--- src/rtl/iir_pkg.sv ---
// rtl/iir_pkg.sv - shared widths, fixed-point shift and FSM states for the one-pole IIR MAC
package iir_pkg;
  localparam int DATA_W     = 8;
  localparam int COEF_W     = 8;
  localparam int OUT_W      = 16;
  localparam int ACC_W      = 26;
  localparam int FRAC_SHIFT = 6;
  localparam int PROD_W     = COEF_W + OUT_W;

  typedef enum logic [2:0] {
    IDLE,
    MB0,
    MB1,
    MA1,
    OUT
  } state_t;
endpackage

--- src/rtl/iir_mac.sv ---
// rtl/iir_mac.sv - shared signed multiplier with operand select and 26-bit accumulator
module iir_mac
  import iir_pkg::*;
(
  input  logic                    clk,
  input  logic                    rst,
  input  state_t                  phase,
  input  logic [COEF_W-1:0]       b0,
  input  logic [COEF_W-1:0]       b1,
  input  logic [COEF_W-1:0]       a1,
  input  logic [DATA_W-1:0]       x,
  input  logic [DATA_W-1:0]       x_prev,
  input  logic [OUT_W-1:0]        y_prev,
  output logic signed [ACC_W-1:0] acc_next
);

  logic signed [ACC_W-1:0]  acc_q;
  logic signed [ACC_W-1:0]  acc_d;
  logic signed [ACC_W-1:0]  base;
  logic signed [COEF_W-1:0] coef;
  logic signed [OUT_W-1:0]  operand;
  logic signed [PROD_W-1:0] prod;

  always_comb begin
    coef    = '0;
    operand = '0;
    base    = acc_q;
    acc_d   = acc_q;
    case (phase)
      MB0: begin
        coef    = b0;
        operand = OUT_W'($signed(x));
        base    = '0;
      end
      MB1: begin
        coef    = b1;
        operand = OUT_W'($signed(x_prev));
      end
      MA1: begin
        coef    = a1;
        operand = y_prev;
      end
      default: ;
    endcase
    prod = coef * operand;
    // The feedback term enters with a minus sign: y = ... - A1*y[n-1].
    case (phase)
      MB0, MB1: acc_d = base + ACC_W'(prod);
      MA1:      acc_d = base - ACC_W'(prod);
      default:  acc_d = acc_q;
    endcase
  end

  assign acc_next = acc_d;

  always_ff @(posedge clk) begin
    if (rst) begin
      acc_q <= '0;
    end else begin
      acc_q <= acc_d;
    end
  end

endmodule

--- src/rtl/iir_1pole_mac.sv ---
// rtl/iir_1pole_mac.sv - one-pole IIR, one shared MAC over 5 states; IIR_SAT_EN selects clamp instead of wrap
module iir_1pole_mac
  import iir_pkg::*;
(
  input  logic              clk,
  input  logic              rst,
  input  logic              in_valid,
  output logic              in_ready,
  input  logic [DATA_W-1:0] Xin,
  input  logic [COEF_W-1:0] B0,
  input  logic [COEF_W-1:0] B1,
  input  logic [COEF_W-1:0] A1,
  output logic              out_valid,
  input  logic              out_ready,
  output logic [OUT_W-1:0]  Yout
);

  state_t              state_q, state_d;
  logic [DATA_W-1:0]   x_q, x_d;
  logic [COEF_W-1:0]   b0_q, b0_d;
  logic [COEF_W-1:0]   b1_q, b1_d;
  logic [COEF_W-1:0]   a1_q, a1_d;
  logic [DATA_W-1:0]   x_prev_q, x_prev_d;
  logic [OUT_W-1:0]    y_prev_q, y_prev_d;
  logic [OUT_W-1:0]    yout_q, yout_d;
  logic                out_valid_q, out_valid_d;
  logic signed [ACC_W-1:0] acc_next;
  logic [OUT_W-1:0]    y_res;

  iir_mac u_mac (
    .clk      (clk),
    .rst      (rst),
    .phase    (state_q),
    .b0       (b0_q),
    .b1       (b1_q),
    .a1       (a1_q),
    .x        (x_q),
    .x_prev   (x_prev_q),
    .y_prev   (y_prev_q),
    .acc_next (acc_next)
  );

`ifdef IIR_SAT_EN
  localparam logic signed [ACC_W-1:0] Y_MAX = ACC_W'((1 << (OUT_W - 1)) - 1);
  localparam logic signed [ACC_W-1:0] Y_MIN = -Y_MAX - ACC_W'(1);
  logic signed [ACC_W-1:0] shifted;

  always_comb begin
    shifted = acc_next >>> FRAC_SHIFT;
    if (shifted > Y_MAX) begin
      y_res = Y_MAX[OUT_W-1:0];
    end else if (shifted < Y_MIN) begin
      y_res = Y_MIN[OUT_W-1:0];
    end else begin
      y_res = shifted[OUT_W-1:0];
    end
  end
`else
  assign y_res = OUT_W'(acc_next >>> FRAC_SHIFT);
`endif

  always_comb begin
    state_d     = state_q;
    x_d         = x_q;
    b0_d        = b0_q;
    b1_d        = b1_q;
    a1_d        = a1_q;
    x_prev_d    = x_prev_q;
    y_prev_d    = y_prev_q;
    yout_d      = yout_q;
    out_valid_d = out_valid_q;
    case (state_q)
      IDLE: begin
        if (in_valid) begin
          x_d     = Xin;
          b0_d    = B0;
          b1_d    = B1;
          a1_d    = A1;
          state_d = MB0;
        end
      end
      MB0: state_d = MB1;
      MB1: state_d = MA1;
      MA1: begin
        yout_d      = y_res;
        out_valid_d = 1'b1;
        state_d     = OUT;
      end
      OUT: begin
        // History advances only when the consumer actually takes the result.
        if (out_ready) begin
          x_prev_d    = x_q;
          y_prev_d    = yout_q;
          out_valid_d = 1'b0;
          state_d     = IDLE;
        end
      end
      default: state_d = IDLE;
    endcase
  end

  always_ff @(posedge clk) begin
    if (rst) begin
      state_q     <= IDLE;
      x_q         <= '0;
      b0_q        <= '0;
      b1_q        <= '0;
      a1_q        <= '0;
      x_prev_q    <= '0;
      y_prev_q    <= '0;
      yout_q      <= '0;
      out_valid_q <= 1'b0;
    end else begin
      state_q     <= state_d;
      x_q         <= x_d;
      b0_q        <= b0_d;
      b1_q        <= b1_d;
      a1_q        <= a1_d;
      x_prev_q    <= x_prev_d;
      y_prev_q    <= y_prev_d;
      yout_q      <= yout_d;
      out_valid_q <= out_valid_d;
    end
  end

  assign in_ready  = (state_q == IDLE) && !rst;
  assign out_valid = out_valid_q;
  assign Yout      = yout_q;

endmodule

--- config.mk ---
export PLATFORM = asap7
export DESIGN_NAME = iir_1pole_mac
export DESIGN_NICKNAME = d
export VERILOG_FILES = /design/src/rtl/iir_pkg.sv /design/src/rtl/iir_mac.sv /design/src/rtl/iir_1pole_mac.sv
export SDC_FILE = /design/constraint.sdc
export NUM_CORES = 1
export LEC_CHECK = 0
export BUFFER_PORTS_ARGS = -buffer_cell BUFx2_ASAP7_75t_R
export CAP_MARGIN = 15
export CORE_AREA = 1 1 23.5 23.7
export CORNER = TC
export DETAILED_ROUTE_END_ITERATION = 8
export DIE_AREA = 0 0 24.5 24.7
export GPL_ROUTABILITY_DRIVEN = 1
export PLACE_DENSITY = 0.56
export SETUP_SLACK_MARGIN = 50.0
export SLEW_MARGIN = 20
export SYNTH_ARGS = -nofsm -noshare
export SYNTH_HDL_FRONTEND = slang
export SYNTH_SLANG_ARGS = --single-unit
--- constraint.sdc ---
# times in ps, capacitances in fF
create_clock -name clk -period 1720 [get_ports clk]
set_input_delay 86 -clock clk [delete_from_list [all_inputs] [get_ports clk]]
set_output_delay 86 -clock clk [all_outputs]
set_load 0.5 [all_outputs]
==> results of run 1 <==
## where the power goes
part           internal, uW  leakage (uW)  switching, uW  total, uW
clock network          28.2       0.00393           27.5       55.7
registers              81.8        0.0219           5.62       87.5
logic                   108         0.125            111        219
## metrics by stage
| stage | cell area [sq um] | std cells | utilization, % |
|---|---|---|---|
| after detailed placement | 155 | 1407 | 30.7 |
| after global placement | 155 | 1406 | 30.7 |
| final | 158 | 1425 | 31.5 |
| after floorplan | 150 | 1243 | - |
| after global routing | 158 | 1425 | 31.5 |
| after CTS | 158 | 1423 | 31.4 |
## state kept, by name (all words and copies together) (netlist names)
| register | count |
|---|---|
| out_valid | 1 |
| y_prev_q | 16 |
| x_q | 8 |
| Yout | 16 |
| x_prev_q | 8 |
| state_q | 3 |
| a1_q | 8 |
| u_mac.acc_q | 22 |
| b0_q | 8 |
| b1_q | 8 |
## area by class of cell
type,count,area share [%]
Multi-Input combinational cell,892,68.3
Sequential cell,98,18.0
Inverter,189,5.24
Timing Repair Buffer,64,3.34
Tap cell,166,3.05
Clock buffer,11,1.40
Clock inverter,5,0.635
## layout by cell type (no fill, tap or decap), drive strengths merged, types with 19 or more instances in the layout
cell,n
AND3,56
OR3,21
OA211,83
NOR2,57
OAI21,19
OA21,29
FA,95
BUF,75
AND2,109
XOR2,20
NAND2,108
OR2,35
INV,192
AO21,36
MAJ,28
DFFHQN,98
XNOR2,95
## synth_stat cells (3+ instances only)
master | number | area [sq um]
OA21x2 | 29 | 2.96
MAJx2 | 28 | 3.67
OA31x2 | 3 | 0.656
AOI211x1 | 6 | 1.05
NOR2x1 | 57 | 4.99
AO221x1 | 12 | 1.75
OR2x2 | 35 | 3.06
AOI21x1 | 17 | 1.98
XOR2x2 | 20 | 3.21
XNOR2x1 | 5 | 0.875
AND3x1 | 56 | 4.90
OAI22x1 | 8 | 1.17
AND5x1 | 3 | 0.350
AO211x2 | 7 | 1.63
AND4x1 | 8 | 0.816
BUFx6f | 3 | 0.437
OR3x1 | 21 | 1.84
INVx1 | 187 | 8.18
OA33x2 | 3 | 0.437
DFFHQNx1 | 98 | 28.6
NOR3x1 | 4 | 0.642
OA211x2 | 83 | 9.68
AND2x2 | 109 | 9.54
OAI21x1 | 19 | 2.22
FAx1 | 95 | 19.4
AO32x1 | 3 | 0.350
OR4x1 | 7 | 0.714
NAND2x1 | 108 | 9.45
AO21x1 | 36 | 3.15
BUFx2 | 57 | 4.16
XNOR2x2 | 90 | 14.4
OA22x2 | 6 | 0.875
## metal layers
layer	part of all wire [%]	up-vias
M7	0	-
M6	0	0
M5	0.76	0
M4	6.3	27
M3	51	390
M2	42	5778
M1	-	3872
## worst max-delay path by stage
| stage | startpoint | end | slack, ps | depth (start not counted) |
|---|---|---|---|---|
| floorplan | state_q[2] | Yout[15] | 415 | 37 |
| global placement | state_q[0] | Yout[15] | 306 | 33 |
| detailed placement | state_q[0] | Yout[15] | 298 | 33 |
| CTS | state_q[2] | Yout[15] | 293 | 35 |
| global route | state_q[0] | Yout[15] | 235 | 33 |
| finish | state_q[0] | Yout[15] | 297 | 33 |
## kinds of logic after synthesis
group           after synthesis  share of synthesized area (%)
simple gates                412                           24.5
xor+xnor                    115                           12.3
fa+ha+maj                   123                           15.4
compound gates              242                           19.9
flops                        98                           19.0
buf+inv                     253                           8.86
==> flow_summary.json, run 1 <==
{
  "status": "finished, final reports clean",
  "worst-path-max-fanout": 23,
  "critPathRequiredTime_ps": 1765,
  "critPathMaxStageDelay_ps": 136,
  "wl_m4_um": 188,
  "crit_buf_inv": 3,
  "cts_tree": "done",
  "async_reset_ff_share_pct": 0,
  "grt_pass1_wl_um": 4900,
  "post-route-drc-count": 0,
  "rows": 83,
  "gp_congestion": 0.552,
  "syn_avg_cell_area_sq_um": 0.121,
  "fmax_mhz": 703,
  "end_kind": "flip-flop",
  "startpoint_type": "flip-flop",
  "drt_pass1_iterations": 4,
  "leakagePower_uw": 0.151,
  "wl_um": 3010,
  "ys.flop_type": "DFFHQNx1",
  "grt_pass1_vias": 9557,
  "nets": 1385,
  "cts_hold_buf": 0,
  "worstHoldStart": "B0[4]",
  "cap_viol_max_count": 0,
  "synth_nets": 1374,
  "critical_path_class": "flip-flop to flip-flop",
  "synth_seq_cells": 98,
  "crit_arrival_ps": 1468,
  "die-area_sq_um": 605,
  "syn_to_final_growth_pct": 5.58,
  "synth_seq_area_share_pct": 19.0,
  "cts_resized": 0,
  "num_vias": 10067,
  "reg2reg_slack_ps": 297,
  "grt_util_m3_pct": 12.5,
  "die_x_um": 24.5,
  "io_buffers": 53,
  "cts_num_sinks": 98,
  "setup_slack_ps": 297,
  "slew_violations": 0,
  "antenna_cells": 0,
  "cts_setup_buffers": 0,
  "ant_nets": 0,
  "crit_path_top_delay_cell": "DFFHQNx1",
  "vias_per_cell": 7.06,
  "regArea_sq_um": 28.6,
  "yosys.cell_types.count": 44,
  "grt.busiest_layer": "M2",
  "dr_wl_m3_um": 1540,
  "layout-drive-gt1-share_pct": 39.9,
  "dpl.hpwl_um": 2310,
  "worstHoldPathCells": 2,
  "min_period_ps": 1423,
  "avgRoutedWirePerCell_um": 2.11,
  "clk_latency_ps": 63,
  "yosysWarningCount": 1,
  "start_util_pct": 29.8,
  "fill_cells": 2367,
  "cts_buffers": 9,
  "use_m2_pct": 15.4,
  "multi_input_area_sq_um": 108,
  "grtUsagem4_pct": 1.60,
  "tightest_slew_ps": 234,
  "setup_viol": 0,
  "num_io_pins": 54,
  "whs_endpoint": "b0_q[4]",
  "clkTransAtPathRegs_ps": 22,
  "syn_inst": 1243,
  "drtIter0Drc": 255,
  "tns_ps": 0,
  "worst_r2r_path_depth": 33,
  "die_y_um": 24.7,
  "worstReg2RegEnd": "Yout[15]",
  "cpMostUsedCell": "XNOR2x2",
  "hold_viol": 0,
  "cts_buffer_depth": 2,
  "root_buffer": "BUFx8",
  "fin_crit_sh_pct": 82.7,
  "hold_slack_ps": 52.6,
  "rsz0062_at_grt": "no",
  "holdCritPathClass": "primary input to flip-flop",
  "ir_drop_mv": 0.921,
  "p_per_area_nw_per_um2": 2280,
  "core_area_sq_um": 503,
  "critical_path.top_delay_family": "adder cells",
  "fin_skew_ps": 8.54,
  "grt_overflow": 0,
  "grt_max_degree": 82,
  "m2_length_um": 1250,
  "slew_headroom_pct": 26.7,
  "htreeDepth": 3,
  "grt_usage_pct": 6.23,
  "r2r-start": "state_q[0]",
  "p_total_uw": 362,
  "synth_area_sq_um": 150,
  "dp_slack_ps": 298
}
Note: power is estimated with default switching activity, not from simulation.
==> run 2: changes to the inputs <==
Settings changed: ABC_AREA from default to 1, CORE_AREA 1 1 23.5 23.7 to 1 1 23.9 24.1, DIE_AREA 0 0 24.5 24.7 to 0 0 24.9 25.1.
Clock period 1720 ps to 1400 ps, I/O delays scaled along.
==> run 2 against run 1 <==
Compared with the run above:
- cell area rose by 2.8%
- hold slack got worse by 11 ps
- clock power rose by 19%
- total power rose by 35%
- routed wire length rose by 3.0%
- largest cell class unchanged
- highest routed layer unchanged
==> flow_summary.json, run 2 <==
{
  "syn_to_final_growth_pct": 5.08,
  "tns_ps": 0,
  "end_kind": "flip-flop",
  "synth_top_area_cell": "DFFHQNx1",
  "final_cell_mix": "280 x INVx1, 185 x NOR2x1, 142 x NAND2x1",
  "start_util_pct": 29.6,
  "postPlaceCellArea_sq_um": 160,
  "grt_pass1_wl_um": 5000,
  "synth_area_sq_um": 155,
  "critPathRequiredTime_ps": 1444,
  "synth_seq_area_share_pct": 18.4,
  "fmax_mhz": 820,
  "largest_reg_flops": 22,
  "fin_cells": 1551,
  "root_buffer": "BUFx8",
  "yosys.cell_types.count": 35,
  "critical_path_class": "flip-flop to flip-flop",
  "synth_top_area_share_pct": 18.4,
  "holdCritPathClass": "primary input to flip-flop",
  "crit_path_top_delay_cell": "DFFHQNx1",
  "gp_congestion": 0.559,
  "design_area_sq_um": 163,
  "regMostFlops": "u_mac.acc_q",
  "p_per_area_nw_per_um2": 3010,
  "yosys-top-cells-count": "280 x INVx1, 185 x NOR2x1, 142 x NAND2x1",
  "drtIter0Drc": 162,
  "nets": 1507,
  "rsz0062_at_grt": "no",
  "cts_hold_buf": 0,
  "num_io_pins": 54,
  "tightest_slew_ps": 191,
  "layout-drive-gt1-share_pct": 25.2,
  "synth_area_leaders": "DFFHQNx1 18%, FAx1 13%, NOR2x1 10%, XOR2x2 8.5%, NAND2x1 8.0%",
  "final_common_cell": "INVx1",
  "core_area_sq_um": 524,
  "startpoint_type": "flip-flop",
  "place_inst": 1535,
  "critical_path.top_delay_family": "simple AND/OR/NAND/NOR gates",
  "cts_buffer_depth": 2,
  "post-route-drc-count": 0,
  "vias_per_cell": 6.51,
  "async_reset_ff_share_pct": 0,
  "syn_avg_cell_area_sq_um": 0.114,
  "ir_drop_mv": 1.40,
  "rows": 85,
  "wl_um": 3100,
  "grt_max_degree": 68,
  "cts_buffers": 9,
  "clkTransAtPathRegs_ps": 20,
  "synth_most_common_cell": "INVx1",
  "fin_skew_ps": 4.24,
  "die_x_um": 24.9,
  "cts_tree": "done",
  "ys.flop_type": "DFFHQNx1",
  "worst-path-max-fanout": 25,
  "grt_usage_pct": 6.22,
  "hold_viol": 0,
  "synth_seq_cells": 98,
  "fill_cells": 2474,
  "crit_arrival_ps": 1264,
  "cpMostUsedCell": "INVx1",
  "fin_crit_sh_pct": 87.1,
  "io_buffers": 53,
  "yosysWarningCount": 1,
  "grt_pass1_vias": 9728,
  "num_vias": 10100,
  "cts_resized": 0,
  "cap_viol_max_count": 0,
  "crit_buf_inv": 8,
  "die-area_sq_um": 625,
  "cts_setup_buffers": 0,
  "slew_violations": 0,
  "status": "finished, final reports clean",
  "critPathMaxStageDelay_ps": 110,
  "avgRoutedWirePerCell_um": 2.00,
  "leakagePower_uw": 0.146,
  "dpl.hpwl_um": 2540,
  "synth_nets": 1494,
  "drt_pass1_iterations": 3,
  "antenna_cells": 0,
  "min_period_ps": 1220,
  "utilization_pct": 31.1,
  "grt_overflow": 0,
  "syn_inst": 1363,
  "setup_viol": 0,
  "die_y_um": 25.1,
  "clk_latency_ps": 59,
  "slew_headroom_pct": 40.2,
  "htreeDepth": 3,
  "cts_num_sinks": 98,
  "ant_nets": 0
}
==> run 2: cell types whose count changed after synthesis, sizes merged, moves of 24 or more <==
cell,previous run,this run
NOR2,57,192
INV,189,284
XNOR2,95,12
XOR2,20,83
AND2,109,52
AOI21,17,68
AND3,56,9
NAND2,108,153
OAI21,19,46
OR2,35,9
MAJ,28,4
==> run 2: logic make-up (layout without fill, tap and decap cells) <==
| logic type | count (synthesis) | count (layout) | share of synthesized area [%] |
|---|---|---|---|
| AOI/OAI and AO/OA | 262 | 262 | 18.8 |
| buffers and inverters | 342 | 360 | 11.0 |
| DFF | 98 | 98 | 18.4 |
| and+or+nand+nor | 467 | 467 | 29.1 |
| adders and majority gates | 99 | 99 | 12.9 |
| xor gates and xnor gates | 95 | 95 | 9.85 |
==> run 2: final cells by class <==
| cell class | instances | area [sq um] | area share (%) |
|---|---|---|---|
| Multi-Input combinational cell | 923 | 109 | 67.2 |
| Sequential cell | 98 | 28.6 | 17.5 |
| Inverter | 284 | 12.5 | 7.67 |
| Tap cell | 170 | 4.96 | 3.04 |
| Timing Repair Buffer | 60 | 4.48 | 2.75 |
| Clock buffer | 13 | 2.41 | 1.48 |
| Clock inverter | 3 | 0.510 | 0.313 |
==> run 2: worst paths after layout <==
check,from,to,slack (ps),depth (start not counted)
max,state_q[1],Yout[15],180,35
min,B0[3],b0_q[3],41,2
max reg2reg,state_q[1],Yout[15],180,35
min reg2reg,Yout[0],Yout[0],54,1
==> run 2: routing by layer <==
metal / part of all wire, % / GRT usage (%) / wire length, um / up-vias
M1: - / - / - / 3992
M2: 40 / 14.1 / 1220 / 5775
M3: 54 / 13.6 / 1680 / 299
M4: 5.1 / 1.24 / 159 / 34
M5: 1.1 / 0.937 / 35 / 0
M6: 0 / 0 / 0 / 0
M7: 0 / 0 / 0 / -
==> run 2: metrics by stage <==
stage                     setup slack, ps  power (uW)  hold slack, ps
after floorplan                       294         401            51.4
after global placement                195         426            54.0
after detailed placement              182         428            54.1
after CTS                             174         493            37.1
after global routing                  127         512            36.0
final                                 180         490            41.2
==> run 2: where the power goes <==
part	leakage (uW)	internal (uW)	switching (uW)	total (uW)
registers	0.0219	105	7.71	112
clock network	0.00375	35.3	31.1	66.4
logic	0.120	123	188	311
==> run 3: changes to the inputs <==
Settings changed: PLACE_DENSITY 0.56 to 0.57.
Clock period 1400 ps to 1001 ps, I/O delays scaled along.
==> run 3 against run 2 <==
Compared with the run above:
- register-to-register slack got worse by 170 ps
- die area unchanged
- total power increased by 55%
- sequential share of layout area decreased by 1.4 points
- via count increased by 5.3%
- flip-flop and latch count unchanged
- highest routed layer unchanged
==> flow_summary.json, run 3 (synthesis gave the netlist of run 2 again) <==
{
  "grt_pass1_vias": 10559,
  "die-area_sq_um": 625,
  "largest_reg_flops": 22,
  "slew_headroom_pct": 40.9,
  "io_buffers": 53,
  "setup_viol": 0,
  "tns_ps": 0,
  "fin_skew_ps": 5.68,
  "worstReg2RegEnd": "Yout[15]",
  "crit_path_top_delay_cell": "DFFHQNx1",
  "p_int_uw": 416,
  "dpl.hpwl_um": 2580,
  "antenna_cells": 0,
  "grt_overflow": 0,
  "whs_endpoint": "b1_q[6]",
  "switchingPower_uw": 341,
  "num_vias": 10635,
  "die_x_um": 24.9,
  "cts_buffer_depth": 2,
  "clkTransAtPathRegs_ps": 23,
  "regMostFlops": "u_mac.acc_q",
  "cts_tree": "done",
  "start_util_pct": 29.6,
  "critPathRequiredTime_ps": 1047,
  "rows": 85,
  "drt_pass1_iterations": 4,
  "vias_per_cell": 6.35,
  "holdCritPathClass": "primary input to flip-flop",
  "slew_violations": 0,
  "tightest_slew_ps": 189,
  "ir_drop_mv": 1.85,
  "leakagePower_uw": 0.174,
  "combPwrFrac_pct": 66.0,
  "crit_arrival_ps": 1034,
  "grt_max_degree": 65,
  "avgRoutedWirePerCell_um": 1.86,
  "layout-drive-gt1-share_pct": 34.2,
  "fmax_mhz": 1010,
  "worst-path-max-fanout": 5,
  "hold_viol": 0,
  "critPathMaxStageDelay_ps": 59,
  "clockPowerShare_pct": 13.5,
  "core_area_sq_um": 524,
  "final_common_cell": "INVx1",
  "setup_slack_ps": 13.0,
  "critical_path_class": "flip-flop to flip-flop",
  "cap_viol_max_count": 0,
  "p_per_area_nw_per_um2": 4280,
  "wl_m4_um": 152,
  "grt_usage_pct": 6.25,
  "worstHoldPathCells": 2,
  "post-route-drc-count": 0,
  "root_buffer": "BUFx8",
  "min_period_ps": 988,
  "dp_slack_ps": -20.3,
  "die_y_um": 25.1,
  "rsz0062_at_grt": "yes",
  "r2r-start": "state_q[1]",
  "grt_pass1_wl_um": 5120,
  "dr_wl_m3_um": 1700,
  "drtIter0Drc": 183,
  "final_cell_mix": "259 x INVx1, 177 x NOR2x1, 134 x NAND2x1",
  "cts_buffers": 9,
  "ant_nets": 0,
  "clk_latency_ps": 61,
  "end_kind": "flip-flop",
  "num_io_pins": 54,
  "htreeDepth": 3,
  "status": "finished, final reports clean",
  "gp_congestion": 0.556,
  "syn_to_final_growth_pct": 14.2,
  "nets": 1632,
  "worst_r2r_path_depth": 36,
  "worstHoldStart": "B1[6]",
  "startpoint_type": "flip-flop",
  "switching_share_pct": 45.0,
  "fin_crit_sh_pct": 98.7,
  "reg2reg_slack_ps": 13,
  "cts_hold_buf": 0,
  "wl_um": 3120,
  "seqPwrFrac_pct": 20.6,
  "m2_length_um": 1220,
  "cts_num_sinks": 98
}
-- run 3: changes by cell type in the layout (fill, tap and decap cells not counted), moves of 17 or more --
cell / change
BUFx3: +102
INVx1: -21
INVx2: +20
BUFx6f: +17
-- run 3: metal layers --
metal	global-route usage [%]	vias to the layer above	share of wire, %
M2	13.7	6008	39
M3	14.0	344	54
M6	0	0	0
M1	-	4241	-
M4	1.35	42	4.9
M5	0.988	0	1.5
M7	0	-	0
-- run 3: worst max-delay path by stage --
stage / start / endpoint / slack (ps)
2_1_floorplan: state_q[2] / Yout[15] / -33
3_3_place_gp: state_q[2] / Yout[15] / -13
3_5_place_dp: state_q[1] / Yout[15] / -20
4_1_cts: state_q[1] / Yout[15] / 2
5_1_grt: state_q[1] / Yout[15] / -25
6_report: state_q[1] / Yout[15] / 13
-- run 3: power by group through the flow --
| stage | Combinational (uW) | Clock, uW | Sequential (uW) |
|---|---|---|---|
| finish | 499 | 102 | 156 |
| detailed placement | 459 | 0 | 161 |
| floorplan | 407 | 0 | 159 |
| global placement | 455 | 0 | 161 |
| CTS | 483 | 104 | 156 |
| global route | 527 | 107 | 157 |
-- run 3: worst max-delay path: cells and delay by family, from the launching register on --
family,cells,cell delay [ps]
flip-flops,1,59
adder cells (fa/ha/maj),5,192
AO/OA/AOI/OAI,10,248
AND/OR/NAND/NOR,7,130
XOR/XNOR,6,189
buffers and inverters,8,151
-- run 3: layout make-up --
cell class / instances / area, sq um
Clock buffer: 11 / 2.45
Inverter: 284 / 12.8
Fill cell: 2491 / 347
Tap cell: 170 / 4.96
Multi-Input combinational cell: 923 / 111
Clock inverter: 5 / 0.583
Sequential cell: 98 / 28.6
Timing Repair Buffer: 185 / 16.6
-- run 3: per-stage QoR --
stage	hold slack, ps	util [%]	instances	cell area, sq um	total power (uW)
3_5_place_dp	53.3	31.8	1604	167	620
5_1_grt	15.8	33.8	1676	177	790
3_3_place_gp	53.0	31.8	1604	167	616
4_1_cts	15.4	33.2	1651	174	742
2_1_floorplan	51.4	-	1363	156	566
6_report	18.5	33.8	1676	177	757
-- run 3: timing repair --
action,in CTS,in global routing
setup endpoints to repair,14,17
gates resized for setup,25,18
setup buffers,31,24
cloned,0,1
pin swaps,55,60
